File: config.mk
export PLATFORM = asap7
export DESIGN_NAME = tmds_encoder
export DESIGN_NICKNAME = d
export VERILOG_FILES = /design/src/rtl/tmds_pkg.sv /design/src/rtl/tmds_qm_stage.sv /design/src/rtl/tmds_encoder.sv
export SDC_FILE = /design/constraint.sdc
export NUM_CORES = 1
export LEC_CHECK = 0
export BUFFER_PORTS_ARGS = -buffer_cell BUFx2_ASAP7_75t_R
export CORE_MARGIN = 1
export CORE_UTILIZATION = 54
export CORNER = WC
export DETAILED_ROUTE_END_ITERATION = 8
export HOLD_SLACK_MARGIN = 8.0
export PLACE_DENSITY = 0.76
export SYNTH_ARGS = -nofsm -noshare
export SYNTH_HDL_FRONTEND = slang
export SYNTH_SLANG_ARGS = --single-unit
export TNS_END_PERCENT = 50
File: constraint.sdc
# times in ps, capacitances in fF
create_clock -name clk -period 955 [get_ports clk]
set_input_delay 0 -clock clk [delete_from_list [all_inputs] [get_ports clk]]
set_output_delay 0 -clock clk [all_outputs]
set_load 0.5 [all_outputs]
File: src/rtl/tmds_pkg.sv
// Shared TMDS constants, types and helpers for the 8b/10b channel encoder.
package tmds_pkg;

    localparam int unsigned TMDS_SYM_W  = 10;
    localparam int unsigned TMDS_DATA_W = 8;
    localparam int unsigned TMDS_CTRL_W = 2;
    localparam int unsigned TMDS_QM_W   = 9;
    localparam int unsigned TMDS_CNT_W  = 5;

    localparam logic [TMDS_SYM_W-1:0] CTRL_00 = 10'b1101010100;
    localparam logic [TMDS_SYM_W-1:0] CTRL_01 = 10'b0010101011;
    localparam logic [TMDS_SYM_W-1:0] CTRL_10 = 10'b0101010100;
    localparam logic [TMDS_SYM_W-1:0] CTRL_11 = 10'b1010101011;

    typedef logic signed [TMDS_CNT_W-1:0] disp_t;

    // Stage-1 output word carried into the DC-balance stage.
    typedef struct packed {
        logic                   de;
        logic [TMDS_CTRL_W-1:0] ctrl;
        logic [TMDS_QM_W-1:0]   qm;
    } qm_word_t;

    function automatic logic [3:0] popcount8(input logic [TMDS_DATA_W-1:0] v);
        logic [3:0] n;
        n = '0;
        for (int i = 0; i < int'(TMDS_DATA_W); i++) begin
            n = n + 4'(v[i]);
        end
        return n;
    endfunction

endpackage

File: src/rtl/tmds_qm_stage.sv
// TMDS stage 1: transition-minimised q_m generation and its pipeline register.
module tmds_qm_stage
    import tmds_pkg::*;
(
    input  logic                   clk,
    input  logic                   rst,
    input  logic                   de,
    input  logic [TMDS_CTRL_W-1:0] ctrl,
    input  logic [TMDS_DATA_W-1:0] data,
    output qm_word_t               word
);

    logic [3:0]           n1d_c;
    logic                 use_xnor_c;
    logic [TMDS_QM_W-1:0] qm_c;

    // XNOR chaining is chosen whenever it yields fewer transitions.
    always_comb begin
        n1d_c      = popcount8(data);
        use_xnor_c = (n1d_c > 4'd4) || ((n1d_c == 4'd4) && !data[0]);
        qm_c       = '0;
        qm_c[0]    = data[0];
        for (int i = 1; i < int'(TMDS_DATA_W); i++) begin
            qm_c[i] = use_xnor_c ? ~(qm_c[i-1] ^ data[i]) : (qm_c[i-1] ^ data[i]);
        end
        qm_c[8] = ~use_xnor_c;
    end

    always_ff @(posedge clk) begin
        if (rst) begin
            word <= '0;
        end else begin
            word.de   <= de;
            word.ctrl <= ctrl;
            word.qm   <= qm_c;
        end
    end

endmodule

File: src/rtl/tmds_encoder.sv
// DVI/TMDS 8b/10b encoder for one colour channel, two-clock latency.
// Optional raw-symbol bypass enabled by defining TMDS_ENC_BYPASS_EN.
module tmds_encoder
    import tmds_pkg::*;
(
    input  logic                   clk,
    input  logic                   rst,
    input  logic                   de,
    input  logic [TMDS_CTRL_W-1:0] ctrl,
    input  logic [TMDS_DATA_W-1:0] data,
`ifdef TMDS_ENC_BYPASS_EN
    input  logic                   raw_en,
    input  logic [TMDS_SYM_W-1:0]  raw,
`endif
    output logic [TMDS_SYM_W-1:0]  sym
);

    qm_word_t word;

    tmds_qm_stage u_qm_stage (
        .clk  (clk),
        .rst  (rst),
        .de   (de),
        .ctrl (ctrl),
        .data (data),
        .word (word)
    );

`ifdef TMDS_ENC_BYPASS_EN
    logic                  raw_en_q;
    logic [TMDS_SYM_W-1:0] raw_q;

    // Raw symbols ride alongside stage 1 so they keep the same latency.
    always_ff @(posedge clk) begin
        if (rst) begin
            raw_en_q <= 1'b0;
            raw_q    <= '0;
        end else begin
            raw_en_q <= raw_en;
            raw_q    <= raw;
        end
    end
`endif

    disp_t                 cnt;
    disp_t                 cnt_c;
    disp_t                 diff_c;
    logic [TMDS_SYM_W-1:0] sym_c;
    logic [3:0]            n1_c;
    logic [3:0]            n0_c;
    logic                  q8_c;
    logic [7:0]            q_c;

    // Stage 2: DC balancing against the running disparity; diff_c = n1 - n0.
    always_comb begin
        sym_c  = CTRL_00;
        cnt_c  = cnt;
        q8_c   = word.qm[8];
        q_c    = word.qm[7:0];
        n1_c   = popcount8(q_c);
        n0_c   = 4'd8 - n1_c;
        diff_c = disp_t'({1'b0, n1_c}) - disp_t'({1'b0, n0_c});

        if (!word.de) begin
            case (word.ctrl)
                2'b00:   sym_c = CTRL_00;
                2'b01:   sym_c = CTRL_01;
                2'b10:   sym_c = CTRL_10;
                default: sym_c = CTRL_11;
            endcase
            cnt_c = '0;
        end else if ((cnt == '0) || (n1_c == n0_c)) begin
            sym_c = {~q8_c, q8_c, (q8_c ? q_c : ~q_c)};
            cnt_c = q8_c ? (cnt + diff_c) : (cnt - diff_c);
        end else if ((!cnt[4] && (n1_c > n0_c)) || (cnt[4] && (n0_c > n1_c))) begin
            sym_c = {1'b1, q8_c, ~q_c};
            cnt_c = cnt - diff_c + disp_t'({q8_c, 1'b0});
        end else begin
            sym_c = {1'b0, q8_c, q_c};
            cnt_c = cnt + diff_c - disp_t'({~q8_c, 1'b0});
        end

`ifdef TMDS_ENC_BYPASS_EN
        if (raw_en_q) begin
            sym_c = raw_q;
            cnt_c = cnt;
        end
`endif
    end

    always_ff @(posedge clk) begin
        if (rst) begin
            sym <= CTRL_00;
            cnt <= '0;
        end else begin
            sym <= sym_c;
            cnt <= cnt_c;
        end
    end

endmodule

==> results.md, run 1 <==
Outcome:
- The flow ran to the end, and the final reports show no timing, DRC or antenna violations.

Drt:
- In this run the remaining antenna-violating nets after routing total 0.
- The post-detailed-route via-to-cell ratio is a little over 6.
- The detailed-route wire length per cell is ~1.4 um.
- For this run, design rule violations remaining after detail routing come to 0.
- The total length of routed wires is between 400 and 500 um.
- The violation count after the first detailed-route iteration is 31.
- For this block, the via count after detailed routing is roughly 2.1k.
- The first detailed-routing pass took 2 iterations.

GRT:
- The via count of the first global-routing pass was 1963.
- The M2 capacity usage during global routing is 14.3%.
- For this run, the total global-route usage over all layers was measured as 6.65%.
- The total congestion overflow after global routing is 0.
- The M3 global-route usage is 14.8%.
- The first global-routing pass estimated 808 um of wire.
- Entering global routing, the biggest net connects 17 pins.
- The global-route layer with the greatest usage is M3.
- The M4 usage in global routing is 1.57%.

Clock tree:
- The clock tree from TritonCTS is built.
- The maximum root-to-sink buffer count is 2.
- The clock insertion delay at the later pin of the skew report is approximately 76 ps.
- The number of levels in the clock H-tree is 1.
- The number of buffers created by CTS is 3.
- The register clock-pin slew on the reported worst setup and hold paths is between 60 and 70 ps.
- The number of sinks on the clock net is 26.
- The tree is rooted in a BUFx2_ASAP7_75t_R.

STA:
- The final count of pins violating max slew is 0.
- The worst path in the final design needs a cycle of 944 ps, including I/O delays and setup.
- Setup repair after global routing could not meet its margin everywhere.
- The worst-margin pin slew is 174 ps.
- The maximum clock rate is between 1 and 1.5 GHz.
- The worst clock skew is 8.00 ps.
- The headroom to the max-slew limit is 45.5%.
- The final hold violation count is 0.
- Adding up every negative setup slack in the final design gives 0 ps.
- The final worst-path cycle share is a little over nine tenths.
- The setup-violating endpoint count in the final report is 0.

Synth:
- The XOR/XNOR share of the synthesized area is 12.3%.
- The basic-gate share of the synthesized area counting and, or, nand and nor cells is 25.5%.
- Summing every instance area after synthesis gives roughly 30 um^2.
- By instance count, the leading cell after synthesis is INVx1_ASAP7_75t_R.
- Dividing the synthesized area by the synthesized cell count gives about 0.12 um^2.
- For this run, the number of Yosys warnings is 1.
- After synthesis, flip-flops and latches occupy 25.2% of the total area.
- The number of register bits inferred by synthesis is 26.
- The most used flip-flop cell after synthesis is DFFHQNx1_ASAP7_75t_R.
- By area, the combinational part of the netlist is dominated by simple AND/OR/NAND/NOR gates.
- The leading area contributor after synthesis is DFFHQNx1_ASAP7_75t_R.
- The share of Yosys cell area claimed by the top area cell type is 25.2%.
- Ranked by total cell area, the synthesized netlist is headed by DFFHQNx1_ASAP7_75t_R (25%), XNOR2x2_ASAP7_75t_R (8.0%), OA211x2_ASAP7_75t_R (7.8%), FAx1_ASAP7_75t_R (6.8%), AND2x2_ASAP7_75t_R (6.1%).
- Synthesis produced 242 cells.
- Synthesis produced a netlist with a net count of approximately 270.
- The fraction of the mapped netlist area in compound gates is 17.4%.
- The count of distinct cell types in the synthesized netlist is 32.
- The fraction of synthesis flops using an asynchronous set or reset pin is 0%.
- Counting instances in the post-synthesis netlist gives the leading cell types as INVx1_ASAP7_75t_R (39), DFFHQNx1_ASAP7_75t_R (26), AND2x2_ASAP7_75t_R (21).
- Of the total synthesized cell area, the portion taken by full adders, half adders and majority gates is 7.67%.

Floorplanning:
- The chip width is 9.46 um.
- The die footprint is 89.4 um^2.
- The floorplan step set the die height to 9.46 um.
- Once the floorplan was initialized, standard cells occupied 55.7% of the core.
- The standard cell core area is around 54 um^2.
- The number of top-level design ports is 23.
- The standard-cell row count is 27.

Layout:
- The number of filler instances in the final layout is 286.
- The net total in the final layout is just over 300.
- The relative area change from synthesis to final layout is 14.5%.
- The diode insertion count for antenna repair is 0.
- Cells with a size suffix above 1 make up between 40% and 50% of the layout.

Worst setup path:
- In this run the critical register-to-register path is captured at cnt[4].
- The critical path class is flip-flop to flip-flop.
- The critical path data required time is between 1000 and 1500 ps.
- The origin of the worst setup path is u_qm_stage.word[0].
- For flop-to-flop paths, the worst setup slack is 11 ps.
- The cell type of the slowest stage on the worst timing path is DFFHQNx1_ASAP7_75t_R.
- The worst endpoint data arrival time is approximately 1000 ps.
- STA classifies the critical path endpoint as a flip-flop.
- Of all nets on the critical path, the largest fanout is 2.
- The worst reg2reg path startpoint is u_qm_stage.word[0].
- Walking the worst path, the cells encountered are FAx1 -> FAx1 -> INVx1 -> FAx1 -> OR2x6 -> XNOR2x2 -> XNOR2x2 -> FAx1 -> INVx1 -> FAx1 -> AND3x2 -> AO21x1 -> AND4x1 -> AO211x2 -> OA211x2.
- The count of cells along the worst register-to-register path is 15.
- In this design, the stage delay of the slowest critical-path cell is 107 ps.
- The startpoint type of the worst setup path is a flip-flop.
- The most used cell along the critical path is FAx1_ASAP7_75t_R.
- In this run the worst setup path terminates at cnt[4].

Placed design:
- The estimated wirelength of the detail-placed design is 361 um.
- The count of buffers added on input and output ports is 22.
- The final weighted congestion in routability-driven placement is 0.533.

Min path:
- The worst hold-check path type is primary input to flip-flop.

Run:
- Across the run, the number of max-cap violations was 0.
==> sequential cells by signal (all words and copies together), names as in the netlist <==
register	cells
cnt	4
sym	10
u_qm_stage.word	12
==> placed cells by master (no fill, tap or decap) <==
cell type / count
AND3x1_ASAP7_75t_R: 4
OA21x2_ASAP7_75t_R: 4
OA211x2_ASAP7_75t_R: 20
XNOR2x2_ASAP7_75t_R: 15
BUFx2_ASAP7_75t_R: 58
AND3x2_ASAP7_75t_R: 2
AO21x1_ASAP7_75t_R: 10
OR3x1_ASAP7_75t_R: 11
OR2x2_ASAP7_75t_R: 5
NOR3x1_ASAP7_75t_R: 1
OAI21x1_ASAP7_75t_R: 3
OR2x6_ASAP7_75t_R: 1
AO32x1_ASAP7_75t_R: 1
FAx1_ASAP7_75t_R: 10
BUFx6f_ASAP7_75t_R: 1
NOR2x1_ASAP7_75t_R: 7
INVx1_ASAP7_75t_R: 39
OR5x1_ASAP7_75t_R: 1
OA31x2_ASAP7_75t_R: 1
AND4x1_ASAP7_75t_R: 9
DFFHQNx1_ASAP7_75t_R: 26
NAND3x1_ASAP7_75t_R: 3
OAI22x1_ASAP7_75t_R: 2
BUFx3_ASAP7_75t_R: 2
OR4x1_ASAP7_75t_R: 7
AOI21x1_ASAP7_75t_R: 2
MAJx2_ASAP7_75t_R: 2
AO211x2_ASAP7_75t_R: 1
INVx3_ASAP7_75t_R: 1
AND2x2_ASAP7_75t_R: 21
NAND2x1_ASAP7_75t_R: 8
XOR2x2_ASAP7_75t_R: 8
AOI211x1_ASAP7_75t_R: 1
==> final cells by class <==
class,instances,area (um^2),share of cell area (%)
clock inverters,1,0.0729,0.212
multi-input cells,160,18.9,55.0
inverters,39,1.71,4.96
well taps,54,1.57,4.58
flip-flops and latches,26,7.58,22.1
clock buffers,3,0.219,0.636
repair buffers,58,4.33,12.6
==> how the worst min path moves through the flow <==
stage,startpoint,cells after the start,endpoint,slack (ps)
6_report,rst,4,sym[9],14
3_5_place_dp,ctrl[0],2,u_qm_stage.word[9],36
5_1_grt,rst,4,sym[9],10
2_1_floorplan,data[0],1,u_qm_stage.word[0],10
3_3_place_gp,de,2,u_qm_stage.word[11],36
4_1_cts,rst,4,sym[9],11
==> per-stage QoR <==
step                      utilization (%)  hold slack (ps)  cells  setup slack [ps]  area, um^2
final                                63.7             13.8    341              11.2        34.4
after global routing                 63.7             10.3    341             -38.0        34.4
after CTS                            63.6             10.5    341              2.45        34.3
after detailed placement             60.3             35.8    317             -82.9        32.5
after global placement               60.3             35.6    317             -63.4        32.5
after floorplan                         -             9.63    242              -125        30.0
==> routing by layer <==
layer  up-vias  wire length (um)
M1         870                 -
M2        1116               178
M3         104               238
M4           9                37
M5           0                 7
M6           0                 0
M7           -                 0
==> worst max-delay path: cells and delay by family, from the launching register on <==
| family | cells | cell delay (ps) |
|---|---|---|
| fa+ha+maj | 5 | 386 |
| compound gates | 3 | 105 |
| simple gates | 3 | 161 |
| xor+xnor | 2 | 108 |
| flops | 1 | 107 |
| buf+inv | 2 | 58 |
==> what timing repair did <==
item	in CTS	in global routing
hold buffers	18	0
gates resized for setup	0	2
setup buffers	2	0
cloned	0	0
hold endpoints to repair	20	0
pin swaps	2	3
setup endpoints to repair	2	2
==> cell families (layout without fill, tap and decap cells) <==
logic type	count (synthesis)	in the layout
compound gates	45	45
xor+xnor	23	23
fa+ha+maj	12	12
buf+inv	56	101
flops	26	26
simple gates	80	80
Power of run 1 is not shown: default switching activity piles up to over one toggle a cycle in this logic, so the estimate is an artifact.
==> inputs of run 2 (changes only) <==
--- a/config.mk
+++ b/config.mk
@@ -7,11 +7,11 @@
 export LEC_CHECK = 0
 export BUFFER_PORTS_ARGS = -buffer_cell BUFx2_ASAP7_75t_R
 export CORE_MARGIN = 1
-export CORE_UTILIZATION = 54
+export CORE_UTILIZATION = 48
 export CORNER = WC
 export DETAILED_ROUTE_END_ITERATION = 8
 export HOLD_SLACK_MARGIN = 8.0
-export PLACE_DENSITY = 0.76
+export PLACE_DENSITY = 0.69
 export SYNTH_ARGS = -nofsm -noshare
 export SYNTH_HDL_FRONTEND = slang
 export SYNTH_SLANG_ARGS = --single-unit
==> run 2 against run 1 <==
Sequential cell count unchanged. Clock skew increased by 0.17 ps. Global-route usage is 0.45 points lower. Highest routed layer unchanged.
==> results.md, run 2 (same netlist as run 1, synthesis figures left out) <==
Clock tree:
- The number of levels in the clock H-tree is 1 (unchanged).
- The clock tree from TritonCTS is built.
- The clock insertion delay at the later pin of the skew report is 77 ps (about the same).
- The number of buffers created by CTS is 3 (unchanged).
- The tree is rooted in a BUFx2_ASAP7_75t_R.
- The maximum root-to-sink buffer count came to 2 (unchanged).
- The register clock-pin slew on the reported worst setup and hold paths is 72 ps (+4 ps).
- The number of sinks on the clock net is 26 (unchanged).

GRT:
- The via count of the first global-routing pass came to 1982 (+0.97%).
- The pin count of the biggest net entering global routing is 17 (unchanged).
- The global-route wire length before repair was 821 um (+1.6%).
- The total congestion overflow after global routing was 0 (unchanged).
- The global-route total usage across every layer is 6.19% (-0.45 points).

Worst setup path:
- The origin of the worst setup path is u_qm_stage.word[1].
- The critical path data required time is 1012 ps (about the same).
- The end of the worst register-to-register path is cnt[3].
- The worst setup path is of the flip-flop to flip-flop kind.
- The critical path capture point is cnt[3].
- The maximum net fanout on the critical path is 3 (+1).
- The count of cells along the worst register-to-register path is 15 (unchanged).
- The startpoint type of the worst setup path is a flip-flop.
- The worst endpoint data arrival time is 1007 ps (+6 ps).
- The worst reg2reg path startpoint is u_qm_stage.word[1].
- The worst-case register-to-register setup slack is 5 ps (-6 ps).
- The kind of end point of the critical path is a flip-flop.

STA:
- The final worst-path cycle share was 99.5% (+0.65 points).
- The worst clock skew is 8.18 ps (+0.173 ps).
- The setup-violating endpoint count in the final report was 0 (unchanged).
- The headroom to the max-slew limit is 44.7% (-0.80 points).
- Setup repair after global routing could not meet its margin everywhere.
- The final count of pins violating max slew is 0 (unchanged).
- The worst-margin pin slew is 177 ps (+2.55 ps).
- The shortest clock period the worst path allows after layout was 950 ps (+6.23 ps).
- The final hold violation count was 0 (unchanged).
- The maximum clock rate is 1.05 GHz (-0.66%).

Run:
- The number of max-cap violations was 0 (unchanged).

Floorplanning:
- The die footprint is 98.2 um^2 (+9.8%).
- The chip width is 9.91 um (+4.8%).
- The number of top-level design ports came to 23 (unchanged).
- The standard-cell row count is 29 (+7.4%).
- The standard cell core area is 61.7 um^2 (+14%).
- The starting utilization of the core area is 48.7% (-7.0 points).
- The die extent in y is 9.91 um (+4.8%).

Placed design:
- The estimated wirelength of the detail-placed design is 372 um (+3.3%).
- The number of buffers inserted by port buffering is 22 (unchanged).
- The final weighted congestion in routability-driven placement was 0.562 (+5.4%).
- The instance area at placement is 32.6 um^2 (+0.13%).

Drt:
- The M4 wire length is 32 um (-14%).
- The violation count after the first detailed-route iteration is 22 (-29%).
- The post-detailed-route count of antenna-violating nets is 0 (unchanged).
- The number of detailed-route iterations in the first pass is 3 (+1).
- The detailed-route wire length per cell is 1.36 um (+0.93%).
- The detailed-route via count was 2015 (-4.0%).
- The total length of routed wires is 468 um (+1.5%).
- The length of routed M3 wiring is 240 um (+0.84%).
- The residual DRC count came to 0 (unchanged).
- The post-detailed-route via-to-cell ratio was 5.87 (-4.6%).
- The total routed wire length on the M2 layer was 184 um (+3.4%).

Layout:
- The largest registers in the layout are u_qm_stage.word (12), sym (10), cnt (4).
- The top cell types in the final layout, fill and taps aside, are BUFx2_ASAP7_75t_R (57), INVx1_ASAP7_75t_R (39), DFFHQNx1_ASAP7_75t_R (26), AND2x2_ASAP7_75t_R (21), OA211x2_ASAP7_75t_R (20).
- The flip-flop count of the largest register, all copies and words added was 12 (unchanged).
- Counting flops per register, the top entry is u_qm_stage.word.
- The area of all placed cells without fillers is 34.3 um^2 (-0.30%).
- The diode insertion count for antenna repair is 0 (unchanged).
- Compared with the post-synthesis result, the final layout area differs by 14.1%.
- The number of filler instances in the final layout is 336 (+17%).
- The most common cell after layout, fill and taps aside is BUFx2_ASAP7_75t_R.
- The net total in the final layout was 309 (-0.64%).
- The fraction of layout cells with a size suffix above 1 is 49.1% (-0.35 points).

Min path:
- The worst hold path begins at rst.
- The cell depth of the worst hold path is 4 (unchanged).
- The worst hold-check path type is primary input to flip-flop.

Outcome:
- The flow ran to the end, and the final reports show no timing, DRC or antenna violations.
[run 2: final cells by class]
type	count	area (um^2)	share of cell area, %
multi-input cells	160	18.9	55.1
flip-flops and latches	26	7.58	22.1
repair buffers	56	4.11	12.0
inverters	39	1.71	4.98
well taps	58	1.69	4.93
clock buffers	3	0.219	0.638
clock inverters	1	0.0729	0.213
[run 2: metal layers]
layer	global-route usage, %	part of all wire (%)
M6	0	0
M4	1.61	6.8
M2	13.1	39
M3	13.6	51
M7	0	0
M5	1.42	2.4
[run 2: timing repair]
action	4_1_cts	5_1_grt
endpoints found under the hold margin	18	0
cloned	0	0
hold buffers	18	0
setup endpoints to repair	3	2
setup buffers	1	0
pin swaps	1	2
gates resized for setup	0	1
[run 2: how the worst min path moves through the flow]
stage                           to  slack [ps]
6_report                    sym[9]          11
5_1_grt                     sym[9]          10
4_1_cts                     sym[9]          10
3_5_place_dp   u_qm_stage.word[11]          36
3_3_place_gp    u_qm_stage.word[9]          36
2_1_floorplan   u_qm_stage.word[0]          10
[run 2: worst max-delay path, cell delays in order (launching register included)]
cell,delay [ps]
DFFHQNx1_ASAP7_75t_R,108
FAx1_ASAP7_75t_R,96
FAx1_ASAP7_75t_R,98
INVx1_ASAP7_75t_R,31
FAx1_ASAP7_75t_R,90
OR2x6_ASAP7_75t_R,55
XNOR2x2_ASAP7_75t_R,45
XNOR2x2_ASAP7_75t_R,62
FAx1_ASAP7_75t_R,37
INVx1_ASAP7_75t_R,27
FAx1_ASAP7_75t_R,100
BUFx3_ASAP7_75t_R,51
OAI21x1_ASAP7_75t_R,11
AO32x1_ASAP7_75t_R,40
OA31x2_ASAP7_75t_R,41
OA211x2_ASAP7_75t_R,37
[run 2: per-stage QoR]
| stage | util, % | cells | setup slack (ps) | TNS, ps | hold slack (ps) |
|---|---|---|---|---|---|
| global placement | 52.8 | 320 | -50.5 | -94.1 | 35.6 |
| CTS | 55.5 | 343 | -7.71 | -9.27 | 10.4 |
| finish | 55.5 | 343 | 5.02 | 0 | 10.8 |
| detailed placement | 52.8 | 320 | -72.6 | -139 | 35.7 |
| global route | 55.5 | 343 | -40.9 | -80.0 | 9.92 |
| floorplan | - | 242 | -125 | -239 | 9.63 |
Power of run 2 is left out for the same reason.
==> inputs of run 3 (changes only) <==
--- a/config.mk
+++ b/config.mk
@@ -6,6 +6,7 @@
 export NUM_CORES = 1
 export LEC_CHECK = 0
 export BUFFER_PORTS_ARGS = -buffer_cell BUFx2_ASAP7_75t_R
+export CORE_ASPECT_RATIO = 1.25
 export CORE_MARGIN = 1
 export CORE_UTILIZATION = 48
 export CORNER = WC
==> constraint.sdc (replaced) <==
# times in ps, capacitances in fF
create_clock -name clk -period 955 [get_ports clk]
set_input_delay 143.25 -clock clk [delete_from_list [all_inputs] [get_ports clk]]
set_output_delay 143.25 -clock clk [all_outputs]
set_load 0.5 [all_outputs]
==> run 3 against run 2 <==
The flow now finishes with violations (negative setup slack). Non-clock buffer count fell by 15. Final area fell by 2.8%. Sequential cell count did not move. Register-to-register slack got worse by 19 ps. Global-route usage fell by 0.36 points. Largest cell class unchanged. Highest routed layer unchanged.
==> results.md, run 3 (same netlist as run 1, synthesis figures left out) <==
Layout:
- More flip-flops sit in one register than any other, and that register is u_qm_stage.word.
- The net total in the final layout is 294 (-4.9%).
- The share of the core filled with cells in the final layout was 55.0% (-0.57 points).
- The area of all placed cells without fillers is 33.3 um^2 (-2.8%).
- The relative area change from synthesis to final layout is 11.0%.
- The multi-input combinational cell area is 18.9 um^2 (unchanged).
- The fraction of layout cells with a size suffix above 1 was 46.1% (-3.0 points).
- The number of filler instances in the final layout is 332 (-1.2%).
- The diode insertion count for antenna repair was 0 (unchanged).
- The area used by sequential logic in the layout was 7.58 um^2 (unchanged).
- The flip-flop count of the largest register, all copies and words added is 12 (unchanged).
- The largest registers in the layout are u_qm_stage.word (12), sym (10), cnt (4).
- The top cell types in the final layout, fill and taps aside, are INVx1_ASAP7_75t_R (39), BUFx2_ASAP7_75t_R (39), DFFHQNx1_ASAP7_75t_R (26), AND2x2_ASAP7_75t_R (21), OA211x2_ASAP7_75t_R (20).

Drt:
- The violation count after the first detailed-route iteration is 31 (+41%).
- The M4 wire length is 33 um (+3.1%).
- The post-detailed-route count of antenna-violating nets was 0 (unchanged).
- The detailed-route via count is 1977 (-1.9%).
- The length of routed M3 wiring is 247 um (+2.9%).
- The residual DRC count is 0 (unchanged).
- The total routed wire length on the M2 layer is 157 um (-15%).
- The total length of routed wires came to 450 um (-3.8%).
- The detailed-route wire length per cell is 1.35 um (-0.96%).
- The number of detailed-route iterations in the first pass is 3 (unchanged).
- The post-detailed-route via-to-cell ratio is 5.94 (+1.1%).

Clock tree:
- The clock insertion delay at the later pin of the skew report was 73 ps (-4 ps).
- The number of sinks on the clock net came to 26 (unchanged).
- The hold buffer count at cts is 0 (-18).
- The root buffer cell is BUFx2_ASAP7_75t_R.
- The maximum root-to-sink buffer count is 2 (unchanged).
- TritonCTS built the clock tree.
- The register clock-pin slew on the reported worst setup and hold paths is 61 ps (-10 ps).
- The number of levels in the clock H-tree is 1 (unchanged).
- The number of buffers created by CTS was 3 (unchanged).

Floorplanning:
- The number of top-level design ports came to 23 (unchanged).
- The standard cell core area is 60.7 um^2 (-1.7%).
- The die footprint is 98.4 um^2 (+0.20%).
- The standard-cell row count is 32 (+10%).
- The chip width is 9.08 um (-8.4%).
- The die extent in y was 10.8 um (+9.4%).
- The starting utilization of the core area came to 49.5% (+0.87 points).

Outcome:
- The run finished, with violations left.
- The final reports fail on negative setup slack.

Placed design:
- The estimated wirelength of the detail-placed design came to 380 um (+2.0%).
- The pre-CTS worst setup slack is -92.7 ps (-20.1 ps).
- The final weighted congestion in routability-driven placement came to 0.545 (-3.1%).
- The instance area at placement is 32.8 um^2 (+0.81%).
- The number of buffers inserted by port buffering is 22 (unchanged).

STA:
- The shortest clock period the worst path allows after layout was 969 ps (+18.6 ps).
- Setup repair after global routing could not meet its margin everywhere.
- The final worst-path cycle share came to 101% (+1.9 points).
- The worst clock skew is 7.18 ps (-1.00 ps).
- The headroom to the max-slew limit is 46.3% (+1.6 points).
- The setup-violating endpoint count in the final report is 2 (+2).
- The final count of pins violating max slew is 0 (unchanged).
- The maximum clock rate was 1.03 GHz (-1.9%).
- The aggregate negative setup slack is -20.1 ps (-20.1 ps).
- The final critical-path setup slack is -13.6 ps (-18.6 ps).
- The final hold violation count came to 0 (unchanged).
- The worst-margin pin slew is 172 ps (-5.19 ps).

GRT:
- The global-route total usage across every layer is 5.83% (-0.36 points).
- The pin count of the biggest net entering global routing is 17 (unchanged).
- The total congestion overflow after global routing was 0 (unchanged).
- The global-route wire length before repair is 762 um (-7.2%).
- The via count of the first global-routing pass is 1883 (-5.0%).

Worst setup path:
- Traced cell by cell, the critical path runs through FAx1 -> FAx1 -> INVx1 -> FAx1 -> OR2x6 -> XNOR2x2 -> XNOR2x2 -> FAx1 -> INVx1 -> FAx1 -> AND3x2 -> AO21x1 -> AND4x1 -> AO211x2 -> OA211x2.
- The category of cells accounting for the largest share of critical-path delay is adder cells.
- The critical path data required time came to 1009 ps (-3 ps).
- The critical path class is flip-flop to flip-flop.
- The maximum net fanout on the critical path was 2 (-1).
- The startpoint type of the worst setup path is a flip-flop.
- The combined buffer and inverter count along the critical path is 2 (-1).
- The cell that appears most often on the critical path is FAx1_ASAP7_75t_R.
- The kind of end point of the critical path is a flip-flop.
- On the critical path, the stage with the largest delay is an instance of DFFHQNx1_ASAP7_75t_R.
- The critical path's largest stage delay is 105 ps (-3 ps).
- The worst-case register-to-register setup slack came to -14 ps (-19 ps).
- The worst endpoint data arrival time was 1022 ps (+16 ps).

Run:
- The number of max-cap violations is 0 (unchanged).

Min path:
- The tightest min-delay check is of the primary input to flip-flop type.
## run 3: cell count changes in the layout (fill, tap and decap cells not counted), sizes merged
cell | before | now
INV | 40 | 39
BUF | 59 | 44
## run 3: what timing repair did
action,CTS,global route
pin swaps,2,10
setup buffers,2,1
endpoints found under the setup margin,3,2
resized for setup,0,2
## run 3: path summary, 6_finish.rpt
path / start / to / depth (start not counted)
worst max register to register: u_qm_stage.word[3] / cnt[4] / 15
worst min-delay path: ctrl[0] / u_qm_stage.word[9] / 2
worst min register to register: u_qm_stage.word[10] / sym[9] / 3
worst max-delay path: u_qm_stage.word[3] / cnt[4] / 15
## run 3: routing by layer
metal  vias to the layer above  part of all wire [%]  global-route usage [%]
M5                           0                   2.7                    1.68
M2                        1059                    35                    11.5
M1                         834                     -                       -
M6                           0                     0                       0
M7                           -                     0                       0
M4                           9                   7.3                    1.94
M3                          75                    55                    13.0
## run 3: worst reg2reg max path, stage by stage (launching register included)
cell and delay [ps]:
DFFHQNx1_ASAP7_75t_R 105, FAx1_ASAP7_75t_R 102, FAx1_ASAP7_75t_R 95, INVx1_ASAP7_75t_R 33, FAx1_ASAP7_75t_R 96, OR2x6_ASAP7_75t_R 56
XNOR2x2_ASAP7_75t_R 45, XNOR2x2_ASAP7_75t_R 61, FAx1_ASAP7_75t_R 34, INVx1_ASAP7_75t_R 30, FAx1_ASAP7_75t_R 81, AND3x2_ASAP7_75t_R 59
AO21x1_ASAP7_75t_R 30, AND4x1_ASAP7_75t_R 47, AO211x2_ASAP7_75t_R 36, OA211x2_ASAP7_75t_R 38
## run 3: per-stage QoR
stage | hold slack, ps | cells
after detailed placement | 126 | 327
after CTS | 87.9 | 332
after global routing | 84.4 | 333
after floorplan | 124 | 242
after global placement | 125 | 327
final | 88.7 | 333
## run 3: cell type report
type | instances | area share [%]
inverter | 39 | 5.12
sequential | 26 | 22.7
tap | 64 | 5.60
clock buffer | 3 | 0.656
timing repair buffer | 41 | 9.19
multi-input combinational | 160 | 56.7
Power of run 3 is left out for the same reason.
